===== src/rtl/ag6502_int_ctrl_pkg.sv =====
// rtl/ag6502_int_ctrl_pkg.sv - shared register map, default vector base and priority helper
package ag6502_int_ctrl_pkg;

  localparam logic [1:0]  REG_PEND = 2'd0;
  localparam logic [1:0]  REG_MASK = 2'd1;
  localparam logic [1:0]  REG_MODE = 2'd2;
  localparam logic [1:0]  REG_STAT = 2'd3;

  localparam logic [15:0] VEC_BASE_DEFAULT = 16'hFFE0;
  localparam int          MAX_CH           = 8;

  typedef struct packed {
    logic       found;
    logic [2:0] id;
  } prio_t;

  // Lowest set index wins; id stays 0 when nothing is set.
  function automatic prio_t prio_lowest(input logic [MAX_CH-1:0] act);
    prio_t r;
    r = '0;
    for (int i = MAX_CH - 1; i >= 0; i--) begin
      if (act[i]) begin
        r.found = 1'b1;
        r.id    = 3'(i);
      end
    end
    return r;
  endfunction

endpackage


===== src/rtl/ag6502_int_chan.sv =====
// rtl/ag6502_int_chan.sv - one interrupt channel: synchronizer, edge detect, pending bit
module ag6502_int_chan (
  input  logic clk_i,
  input  logic rst_ni,
  input  logic int_ni,
  input  logic edge_mode_i,
  input  logic to_edge_i,
  input  logic arm_i,
  input  logic clr_i,
  output logic pend_o
);

  logic s1_q, s2_q, prev_q, pend_q;
  logic pend_d, fall;

  always_ff @(posedge clk_i or negedge rst_ni) begin
    if (!rst_ni) begin
      s1_q   <= 1'b1;
      s2_q   <= 1'b1;
      prev_q <= 1'b1;
      pend_q <= 1'b0;
    end else begin
      s1_q   <= int_ni;
      s2_q   <= s1_q;
      prev_q <= s2_q;
      pend_q <= pend_d;
    end
  end

  always_comb begin
    fall = arm_i & prev_q & ~s2_q;
    if (!edge_mode_i) begin
      // Switching to edge mode drops the level-derived bit; prev_q already tracks the line.
      pend_d = to_edge_i ? 1'b0 : ~s2_q;
    end else begin
      pend_d = fall | (pend_q & ~clr_i);
    end
  end

  assign pend_o = pend_q;

endmodule


===== src/rtl/ag6502_int_ctrl.sv =====
// rtl/ag6502_int_ctrl.sv - 6502 interrupt controller top: channels, register file, priority encode
module ag6502_int_ctrl
  import ag6502_int_ctrl_pkg::*;
#(
  parameter int          NCH       = 8,
  parameter logic [15:0] VEC_BASE  = VEC_BASE_DEFAULT,
  parameter logic [7:0]  EDGE_INIT = 8'hFF
) (
  input  logic           phi_0,
  input  logic           rst,
  input  logic [NCH-1:0] int_in,
  input  logic           cs,
  input  logic           read,
  input  logic [1:0]     addr,
  input  logic [7:0]     db_in,
  output logic [7:0]     db_out,
  output logic           irq,
  output logic [15:0]    vec
);

  logic [NCH-1:0] mask_q, mask_d;
  logic [NCH-1:0] mode_q, mode_d;
  logic           irq_q;
  logic [1:0]     arm_cnt_q;
  logic           arm;

  logic [NCH-1:0] pending, active, w1c, ack_oh, clr, to_edge;
  logic [7:0]     act8;
  logic           wr, ack;
  prio_t          pr;

  assign wr = cs & ~read;

  always_comb begin
    act8           = '0;
    act8[NCH-1:0]  = active;
  end

  assign active = pending & mask_q;
  assign pr     = prio_lowest(act8);
  assign ack    = cs && (addr == REG_STAT) && pr.found;

  always_comb begin
    w1c    = '0;
    ack_oh = '0;
    if (wr && (addr == REG_PEND)) w1c = db_in[NCH-1:0] & mode_q;
    for (int k = 0; k < NCH; k++) ack_oh[k] = ack && (pr.id == 3'(k));
  end

  assign clr = w1c | ack_oh;

  always_comb begin
    mask_d = mask_q;
    mode_d = mode_q;
    if (wr && (addr == REG_MASK)) mask_d = db_in[NCH-1:0];
    if (wr && (addr == REG_MODE)) mode_d = db_in[NCH-1:0];
  end

  assign to_edge = ~mode_q & mode_d;

  // Fall detection stays off until the synchronizers and prev flop hold
  // post-reset samples, so a line held low across release is not an edge.
  assign arm = &arm_cnt_q;

  always_ff @(posedge phi_0 or negedge rst) begin
    if (!rst) begin
      mask_q    <= '0;
      mode_q    <= EDGE_INIT[NCH-1:0];
      irq_q     <= 1'b1;
      arm_cnt_q <= 2'd0;
    end else begin
      mask_q    <= mask_d;
      mode_q    <= mode_d;
      irq_q     <= ~(|active);
      arm_cnt_q <= arm ? arm_cnt_q : arm_cnt_q + 2'd1;
    end
  end

  for (genvar k = 0; k < NCH; k++) begin : g_chan
    ag6502_int_chan u_chan (
      .clk_i       (phi_0),
      .rst_ni      (rst),
      .int_ni      (int_in[k]),
      .edge_mode_i (mode_q[k]),
      .to_edge_i   (to_edge[k]),
      .arm_i       (arm),
      .clr_i       (clr[k]),
      .pend_o      (pending[k])
    );
  end

  always_comb begin
    db_out = '0;
    case (addr)
      REG_PEND: db_out[NCH-1:0] = pending;
      REG_MASK: db_out[NCH-1:0] = mask_q;
      REG_MODE: db_out[NCH-1:0] = mode_q;
      default:  db_out = {pr.found, 4'b0000, pr.id};
    endcase
  end

  assign irq = irq_q;
  assign vec = VEC_BASE + {12'h000, pr.id, 1'b0};

endmodule


===== config.mk =====
export PLATFORM = asap7
export DESIGN_NAME = ag6502_int_ctrl
export DESIGN_NICKNAME = d
export VERILOG_FILES = /design/src/rtl/ag6502_int_ctrl_pkg.sv /design/src/rtl/ag6502_int_chan.sv /design/src/rtl/ag6502_int_ctrl.sv
export SDC_FILE = /design/constraint.sdc
export NUM_CORES = 1
export LEC_CHECK = 0
export ABC_CLOCK_PERIOD_IN_PS = 395
export BUFFER_PORTS_ARGS = -buffer_cell BUFx2_ASAP7_75t_R
export CORE_MARGIN = 1
export CORE_UTILIZATION = 32
export CORNER = BC
export DETAILED_ROUTE_END_ITERATION = 6
export MAX_ROUTING_LAYER = M5
export SYNTH_ARGS = -nofsm -noshare
export SYNTH_HDL_FRONTEND = slang
export SYNTH_SLANG_ARGS = --single-unit
export TNS_END_PERCENT = 5

===== constraint.sdc =====
# times in ps, capacitances in fF
create_clock -name phi_0 -period 395 [get_ports phi_0]
set_input_delay 118.5 -clock phi_0 [delete_from_list [all_inputs] [get_ports phi_0]]
set_output_delay 118.5 -clock phi_0 [all_outputs]
set_load 1 [all_outputs]

==> run metrics, run 1 <==
status finished clean; worst vdd ir 0.00376 V; CP startpoint addr[1]; Seq cells post-synth between 50 and 60; startpoint class of the critical path primary input; fin crit period 357 ps; CTS tree built; vias in the first global route 2585; Netlist cell types 37; Area Growth Syn to Fin 15.4%; H-tree levels 2; CP Data Required Time between 200 and 300 ps; skew final approximately 2.6 ps; Final ANT Viol Nets 0; asr flop ratio synth 100%; layout net count 388; pins over their slew limit 0; Area after DPL 46.2 um^2; first drt pass iteration count 4; Hold Crit Class reg2reg; starting DRC count in detailed routing 86; post-detailed-route via-to-cell ratio 6.28; syn avg cell area 0.142 um^2; commonest non-fill, non-tap cell in the layout TIEHIx1; Final Cycle Share 90.5%; Pwr Density 10300 nW/um^2; drt drc 0; WL M4 roughly 65 um; Routed M3 length 379 um; Post-synth top flop DFFASRHQNx1; via count 2805; largest fanout on the critical path 9; synth top area cells DFFASRHQNx1, INVx1, AO21x1; Sum Neg Setup Slack 0 ps; Post-Route WL approximately 810 um; CP max stage cell NAND2x1; Final Hold Viols 0; num rows just over 40; post-CTS setup buffer count 0; P_leak approximately 20 nW; Final setup viols 0; critical path endpoint category primary output; YS warnings 1; clock root buffer BUFx4; worst relative slew slack 55.4%; M2 Routed Length around 340 um; Setup CP Type in2out; Filler Cells Inserted about 670; cts hold-fix bufs 0; Mapped Cells between 200 and 300; R2R Path End g_chan[4].u_chan.pend_o; I/O pins 47; first-pass GRT wire length ~1.3 mm; CP Capture Point db_out[1]; reg2reg start mask_q[0]; grt ovf 0; overall power just under 500 uW; Detailed Place HPWL slightly above 600 um; initial core utilization between 30% and 40%; TritonCTS buffer count 5; register area share after synthesis 47.6%; largest net degree at the start of global routing 31; post-placement worst setup slack 37.9 ps; commonest cells after routing, fill and taps aside TIEHIx1, DFFASRHQNx1, INVx1; Placer Congestion just under 0.6; IO buf count 33; GRT Resource Usage Total ~7.6%; post-layout instance area roughly 47 um^2; CP most frequent cell BUFx2; Resized Gates After CTS 0; min-delay src g_chan[0].u_chan.s1_q; clk sinks 51; Reg2Reg Setup Slack ~200 ps; mean routed wirelength per cell between 1.5 and 2 um; die area between 150 and 200 um^2; Synth top area share between 40% and 50%; WP data arrival 239 ps; chip height around 13 um; die width about 13 um; proportion of layout cells with a drive suffix above 1 about 25%; Peak Freq ~2800 MHz; maxcap violations 0; Register-to-Register Path Depth 4; Post-Synthesis Cell Area just over 40 um^2; buffer depth of the longest clock path 2; leading area contributor after synthesis DFFASRHQNx1; Worst-path clk slew ~19 ps; RSZ-0062 raised after global routing no; CORE AREA around 120 um^2; crit-path max cell delay about 38 ps; Slew @ Worst Pin 143 ps; Clk Latency, worst-skew pair 43 ps; final worst slack around 38 ps; Cell Chain, Critical Path BUFx2 -> INVx1 -> NAND2x1 -> OAI22x1 -> AO21x1 -> BUFx2; Antenna Cells 0
==> worst min-delay path by stage <==
stage	cells past startpoint	to	slack [ps]
finish	1	g_chan[0].u_chan.s2_q	30
global route	1	g_chan[0].u_chan.s2_q	31
global placement	1	g_chan[4].u_chan.s2_q	31
detailed placement	1	g_chan[4].u_chan.s2_q	31
CTS	1	g_chan[0].u_chan.s2_q	31
floorplan	1	g_chan[0].u_chan.s2_q	31
==> cells by family after synthesis <==
| logic type | count (synthesis) | share of synthesized area, % |
|---|---|---|
| DFF | 51 | 47.6 |
| other | 2 | 0.216 |
| AOI/OAI and AO/OA | 76 | 22.1 |
| buffers and inverters | 78 | 11.4 |
| and+or+nand+nor | 78 | 18.6 |
==> worst max-delay path: cells and delay by family <==
| family | cells | cell delay (ps) |
|---|---|---|
| compound gates | 2 | 32 |
| buf+inv | 3 | 49 |
| simple gates | 1 | 38 |
==> synth_stat cells (3+ instances only) <==
cell / number
AND2x2: 11
INVx1: 50
AOI21x1: 3
AO21x1: 21
BUFx2: 17
OA21x2: 14
BUFx4f: 3
NOR2x1: 10
NAND2x1: 17
OAI22x1: 8
OR5x1: 8
AND3x1: 4
OR4x1: 7
OR2x2: 3
DFFASRHQNx1: 51
OA211x2: 10
BUFx3: 3
BUFx6f: 3
AND4x1: 4
OAI21x1: 7
OR3x1: 8
OA22x2: 4
==> metrics by stage <==
step / util, % / hold slack (ps) / std cells
after floorplan: - / 30.8 / 347
after global placement: 37.2 / 31.0 / 441
after global routing: 37.7 / 31.0 / 447
after CTS: 37.7 / 30.6 / 447
final: 37.7 / 29.6 / 447
after detailed placement: 37.2 / 31.1 / 441
==> where the power goes <==
group | leakage (nW) | switching [mW] | internal (mW) | total (mW)
clock | 0.424 | 0.0575 | 0.0339 | 0.0914
combinational | 13.0 | 0.0809 | 0.0823 | 0.163
sequential | 6.10 | 0.0376 | 0.192 | 0.230
total | 19.5 | 0.176 | 0.308 | 0.484
==> area by class of cell <==
type / instances / area (um^2) / area share, %
timing repair buffer: 38 / 2.84 / 6.07
clock buffer: 6 / 0.583 / 1.25
tap: 82 / 2.39 / 5.11
multi-input combinational: 154 / 16.5 / 35.3
sequential: 51 / 19.3 / 41.3
tie: 64 / 2.80 / 5.98
inverter: 52 / 2.33 / 4.98
==> state kept, by name (all words and copies together) (netlist names) <==
register              count
irq                       1
g_chan.u_chan.s1_q        8
arm_cnt_q                 2
g_chan.u_chan.s2_q        8
mask_q                    8
g_chan.u_chan.pend_o      8
mode_q                    8
g_chan.u_chan.prev_q      8
==> layer usage <==
| layer | share of wire [%] | track usage [%] |
|---|---|---|
| M3 | 47 | 10.9 |
| M4 | 8.0 | 1.84 |
| M7 | 0 | - |
| M6 | 0 | - |
| M5 | 3.7 | 1.91 |
| M2 | 41 | 13.9 |
No activity file was read; power rests on OpenSTA's default activity.
==> run 2: changes to the inputs <==
==> constraint.sdc (replaced) <==
# times in ps, capacitances in fF
create_clock -name phi_0 -period 395 [get_ports phi_0]
set_input_delay 39.5 -clock phi_0 [delete_from_list [all_inputs] [get_ports phi_0]]
set_output_delay 39.5 -clock phi_0 [all_outputs]
set_load 1 [all_outputs]
==> run metrics, run 2 (synthesis results as in run 1) <==
pins over their slew limit 0 (unchanged); layout net count 391 (was 388); worst vdd ir 0.00376 V (about the same); vias in the first global route 2575 (was 2585); M2 Routed Length 319 um (was 337 um); Sequential Area 19.3 um^2 (unchanged); post-CTS setup buffer count 0 (unchanged); chip height 13.3 um (unchanged); cts hold-fix bufs 8 (was 0); Antenna Cells 0 (unchanged); Detailed Place HPWL 583 um (was 608 um); startpoint class of the critical path primary input (unchanged); commonest cells after routing, fill and taps aside TIEHIx1, DFFASRHQNx1, INVx1 (unchanged); GRT Resource Usage Total 7.38% (was 7.58%); grt ovf 0 (unchanged); CTS tree built (unchanged); Hold Crit Class in2reg (was reg2reg); CP max stage cell INVx1 (was NAND2x1); worst relative slew slack 30.1% (was 55.4%); critical path endpoint category primary output (unchanged); clock root buffer BUFx4 (unchanged); Area Growth Syn to Fin 16.7% (was 15.4%); Resized Gates After CTS 0 (unchanged); TritonCTS buffer count 5 (unchanged); die width 13.3 um (unchanged); initial core utilization 32.6% (unchanged); Routed M3 length 375 um (was 379 um); starting DRC count in detailed routing 74 (was 86); Slew @ Worst Pin 224 ps (was 143 ps); Hold Path Depth 2 (was 1); WL M4 67 um (was 65 um); CP most frequent cell BUFx2 (unchanged); largest fanout on the critical path 20 (was 9); RSZ-0062 raised after global routing no (unchanged); first drt pass iteration count 4 (unchanged); CORE AREA 124 um^2 (unchanged); Register-to-Register Path Depth 4 (unchanged); Worst-path clk slew 21 ps (was 19 ps); via count 2792 (was 2805); H-tree levels 2 (unchanged); proportion of layout cells with a drive suffix above 1 26.5% (was 25.5%); mean routed wirelength per cell 1.75 um (was 1.82 um); num rows 41 (unchanged); Sum Neg Setup Slack 0 ps (unchanged); clk sinks 51 (unchanged); area of the multi-input gates 16.5 um^2 (unchanged); Cell Chain, Critical Path BUFx2 -> INVx1 -> NAND2x1 -> OAI22x1 -> AO21x1 -> BUFx2 (unchanged); commonest non-fill, non-tap cell in the layout TIEHIx1 (unchanged); crit-path max cell delay 50 ps (was 38 ps); P_leak 19.9 nW (was 19.5 nW); overall power 515 uW (was 484 uW); I/O pins 47 (unchanged); status finished clean (unchanged); CP Data Required Time 356 ps (was 277 ps); Clk Latency, worst-skew pair 45 ps (was 43 ps); die area 176 um^2 (unchanged); drt drc 0 (unchanged); Final Cycle Share 66.2% (was 90.5%); Final setup viols 0 (unchanged); Setup CP Type in2out (unchanged); Pwr Density 10900 nW/um^2 (was 10300 nW/um^2); IO buf count 33 (unchanged); first-pass GRT wire length 1.28 mm (was 1.31 mm); Final Hold Viols 0 (unchanged); Post-Route WL 793 um (was 813 um); Placer Congestion 0.618 (was 0.587); Max Used Layer M5 (unchanged); WP data arrival 222 ps (was 239 ps); buffer depth of the longest clock path 2 (unchanged); maxcap violations 0 (unchanged); fin crit period 262 ps (was 357 ps); skew final 4.39 ps (was 2.65 ps); Final ANT Viol Nets 0 (unchanged); Peak Freq 3820 MHz (was 2800 MHz); Filler Cells Inserted 643 (was 669); largest net degree at the start of global routing 52 (was 31); post-detailed-route via-to-cell ratio 6.18 (was 6.28)
-- run 2: power breakdown --
part | internal, mW | switching (mW) | total (mW) | leakage (nW)
registers | 0.192 | 0.0372 | 0.229 | 6.10
clock network | 0.0603 | 0.0621 | 0.122 | 0.810
logic | 0.0824 | 0.0810 | 0.163 | 13.0
total | 0.335 | 0.180 | 0.515 | 19.9
-- run 2: final timing paths --
path,startpoint,end,slack (ps)
setup / recovery,addr[1],db_out[1],133
hold / removal,int_in[3],g_chan[3].u_chan.s1_q,3
setup reg to reg,mask_q[0],g_chan[4].u_chan.pend_o,201
hold reg to reg,g_chan[2].u_chan.s1_q,g_chan[2].u_chan.s2_q,31
max in group asynchronous,rst,g_chan[6].u_chan.s1_q,274
min in group asynchronous,rst,mask_q[7],32
-- run 2: metrics by stage --
stage               instance area [um^2]  setup slack, ps  hold slack [ps]  std cells  utilization [%]
floorplan                           43.3              223             13.7        347                -
global placement                    45.8              139             31.1        436             36.8
detailed placement                  45.8              139             31.3        436             36.8
CTS                                 47.4              139             2.48        452             38.1
global route                        47.4              126            0.810        452             38.1
finish                              47.4              133             3.46        452             38.1
-- run 2: critical path, delay by kind of cell --
family | cells | cell delay [ps]
compound gates | 2 | 33
simple gates | 1 | 46
buf+inv | 3 | 95
-- run 2: per-layer routing --
metal / track usage [%] / up-vias
M7: - / -
M6: - / 0
M5: 1.82 / 0
M4: 1.84 / 35
M3: 10.8 / 156
M2: 13.3 / 1543
M1: - / 1058
-- run 2: layout make-up --
| class | count | share of cell area, % |
|---|---|---|
| clock inverter | 1 | 0.154 |
| sequential | 51 | 40.8 |
| multi-input combinational | 154 | 34.9 |
| tie | 64 | 5.91 |
| timing repair buffer | 41 | 6.31 |
| inverter | 52 | 4.92 |
| tap | 82 | 5.05 |
| clock buffer | 7 | 1.94 |
==> run 3: changes to the inputs <==
--- a/config.mk
+++ b/config.mk
@@ -5,7 +5,7 @@
 export SDC_FILE = /design/constraint.sdc
 export NUM_CORES = 1
 export LEC_CHECK = 0
-export ABC_CLOCK_PERIOD_IN_PS = 395
+export ABC_CLOCK_PERIOD_IN_PS = 260
 export BUFFER_PORTS_ARGS = -buffer_cell BUFx2_ASAP7_75t_R
 export CORE_MARGIN = 1
 export CORE_UTILIZATION = 32
==> constraint.sdc (replaced) <==
# times in ps, capacitances in fF
create_clock -name phi_0 -period 260 [get_ports phi_0]
set_input_delay 26 -clock phi_0 [delete_from_list [all_inputs] [get_ports phi_0]]
set_output_delay 26 -clock phi_0 [all_outputs]
set_load 1 [all_outputs]
==> run metrics, run 3 (synthesis results as in run 1) <==
first drt pass iteration count 4 (unchanged); drt drc 0 (unchanged); min-delay src int_in[4] (was int_in[3]); largest fanout on the critical path 7 (was 20); Final Cycle Share around nine tenths; buffer depth of the longest clock path 2 (unchanged); DP Cell Count 439 (was 436); Detailed Place HPWL 619 um (was 583 um); reg2reg start mask_q[0] (unchanged); Filler Cells Inserted 648 (was 643); Logic pwr share 32.9% (was 31.7%); area of the multi-input gates 16.5 um^2 (unchanged); mean routed wirelength per cell 1.74 um (was 1.75 um); IO buf count 33 (unchanged); proportion of layout cells with a drive suffix above 1 31.0% (was 26.5%); worst vdd ir 0.00472 V (was 0.00376 V); I/O pins 47 (unchanged); pins over their slew limit 0 (unchanged); Final ANT Viol Nets 0 (unchanged); CP Data Required Time 234 ps (was 356 ps); skew final 3.70 ps (was 4.39 ps); first-pass GRT wire length 1.33 mm (was 1.28 mm); P_leak 21.1 nW (was 19.9 nW); cts hold-fix bufs 25 (was 8); CORE AREA 124 um^2 (unchanged); initial core utilization 32.6% (unchanged); Worst-path clk slew 22 ps (was 21 ps); die area 176 um^2 (unchanged); NetSw 283 uW (was 180 uW); via count 2922 (was 2792); vias in the first global route 2624 (was 2575); commonest cells after routing, fill and taps aside TIEHIx1, BUFx2, DFFASRHQNx1 (was TIEHIx1, DFFASRHQNx1, INVx1); H-tree levels 2 (unchanged); internal cell power 501 uW (was 335 uW); fin crit period between 200 and 250 ps; maxcap violations 0 (unchanged); Pwr Density 15900 nW/um^2 (was 10900 nW/um^2); worst relative slew slack 65.5% (was 30.1%); TritonCTS buffer count 5 (unchanged); critical path endpoint category primary output (unchanged); Sequential Area 19.3 um^2 (unchanged); CTS tree built (unchanged); Sum Neg Setup Slack 0 ps (unchanged); Slew @ Worst Pin 110 ps (was 224 ps); Sequential Power Share 44.5% (about the same); starting DRC count in detailed routing 74 (unchanged); post-CTS setup buffer count 0 (unchanged); num rows 41 (unchanged); die width 13.3 um (unchanged); Final Util 39.6% (was 38.1%); Sw Share 36.1% (was 35.0%); Post-Route WL 830 um (was 793 um); RSZ-0062 raised after global routing no (unchanged); chip height 13.3 um (unchanged); Area Growth Syn to Fin 21.3% (was 16.7%); largest net degree at the start of global routing 26 (was 52); status finished clean (unchanged); hold_ws 1.36 ps (was 3.46 ps); Final Hold Viols 0 (unchanged); Peak Freq approximately 4200 MHz; Setup CP Type reg2out (was in2out); CP startpoint mask_q[0] (was addr[1]); startpoint class of the critical path flip-flop (was primary input); Placer Congestion 0.615 (was 0.618); post-detailed-route via-to-cell ratio 6.14 (was 6.18); GRT Resource Usage Total 7.67% (was 7.38%); clock root buffer BUFx4 (unchanged); Final Non-Filler Cells 476 (was 452); Resized Gates After CTS 0 (unchanged); WP data arrival 213 ps (was 222 ps); grt ovf 0 (unchanged); Hold Crit Class in2reg (unchanged); Final setup viols 0 (unchanged); Clk Latency, worst-skew pair 45 ps (about the same); layout net count 415 (was 391); clk sinks 51 (unchanged); Antenna Cells 0 (unchanged); Clk pwr share 22.6% (was 23.8%)
==> run 3: cell count changes in the layout (fill, tap and decap cells not counted) <==
cell / previous run / this run
BUFx2: 41 / 62
BUFx3: 0 / 1
BUFx6f: 0 / 2
BUFx8: 1 / 0
INVx3: 1 / 0
INVx4: 1 / 3
==> run 3: area by class of cell <==
| type | count | share of cell area [%] |
|---|---|---|
| clock buffers | 6 | 1.51 |
| clock inverters | 2 | 0.356 |
| inverters | 52 | 4.74 |
| multi-input cells | 154 | 33.6 |
| flip-flops and latches | 51 | 39.3 |
| well taps | 82 | 4.86 |
| tie cells | 64 | 5.69 |
| repair buffers | 65 | 9.96 |
==> run 3: per-stage QoR <==
stage,setup slack (ps),area (um^2),power [mW]
floorplan,91.6,43.3,0.560
global placement,53.1,46.2,0.603
detailed placement,50.8,46.2,0.605
CTS,21.8,48.9,0.788
global route,14.1,49.2,0.814
finish,21.0,49.2,0.784
==> run 3: routing by layer <==
metal / vias to the layer above / track usage (%) / wire length, um
M1: 1106 / - / -
M2: 1659 / 13.7 / 334
M3: 126 / 11.6 / 414
M4: 31 / 1.91 / 57
M5: 0 / 1.61 / 23
M6: 0 / - / 0
M7: - / - / 0
==> run 3: path summary, 6_finish.rpt <==
kind | to | slack, ps | cells after the start
setup / recovery | db_out[2] | 21 | 5
hold / removal | g_chan[4].u_chan.s1_q | 1 | 3
setup reg to reg | g_chan[4].u_chan.pend_o | 65 | 4
hold reg to reg | g_chan[2].u_chan.s2_q | 30 | 1
max in group asynchronous | g_chan[6].u_chan.s1_q | 179 | 3
min in group asynchronous | arm_cnt_q[0] | 4 | 2
==> run 3: power by group through the flow <==
stage                     registers, mW  clock network (mW)  logic, mW
after floorplan                   0.339                   0      0.221
after global placement            0.356                   0      0.248
after detailed placement          0.356                   0      0.249
after CTS                         0.348               0.182      0.258
after global routing              0.352               0.190      0.272
final                             0.349               0.177      0.258
==> run 3: critical path: stages, from the launching register on <==
cell and delay (ps):
DFFASRHQNx1 67, OAI22x1 33, NOR3x1 18, AND3x1 20
OA21x2 16, BUFx2 13
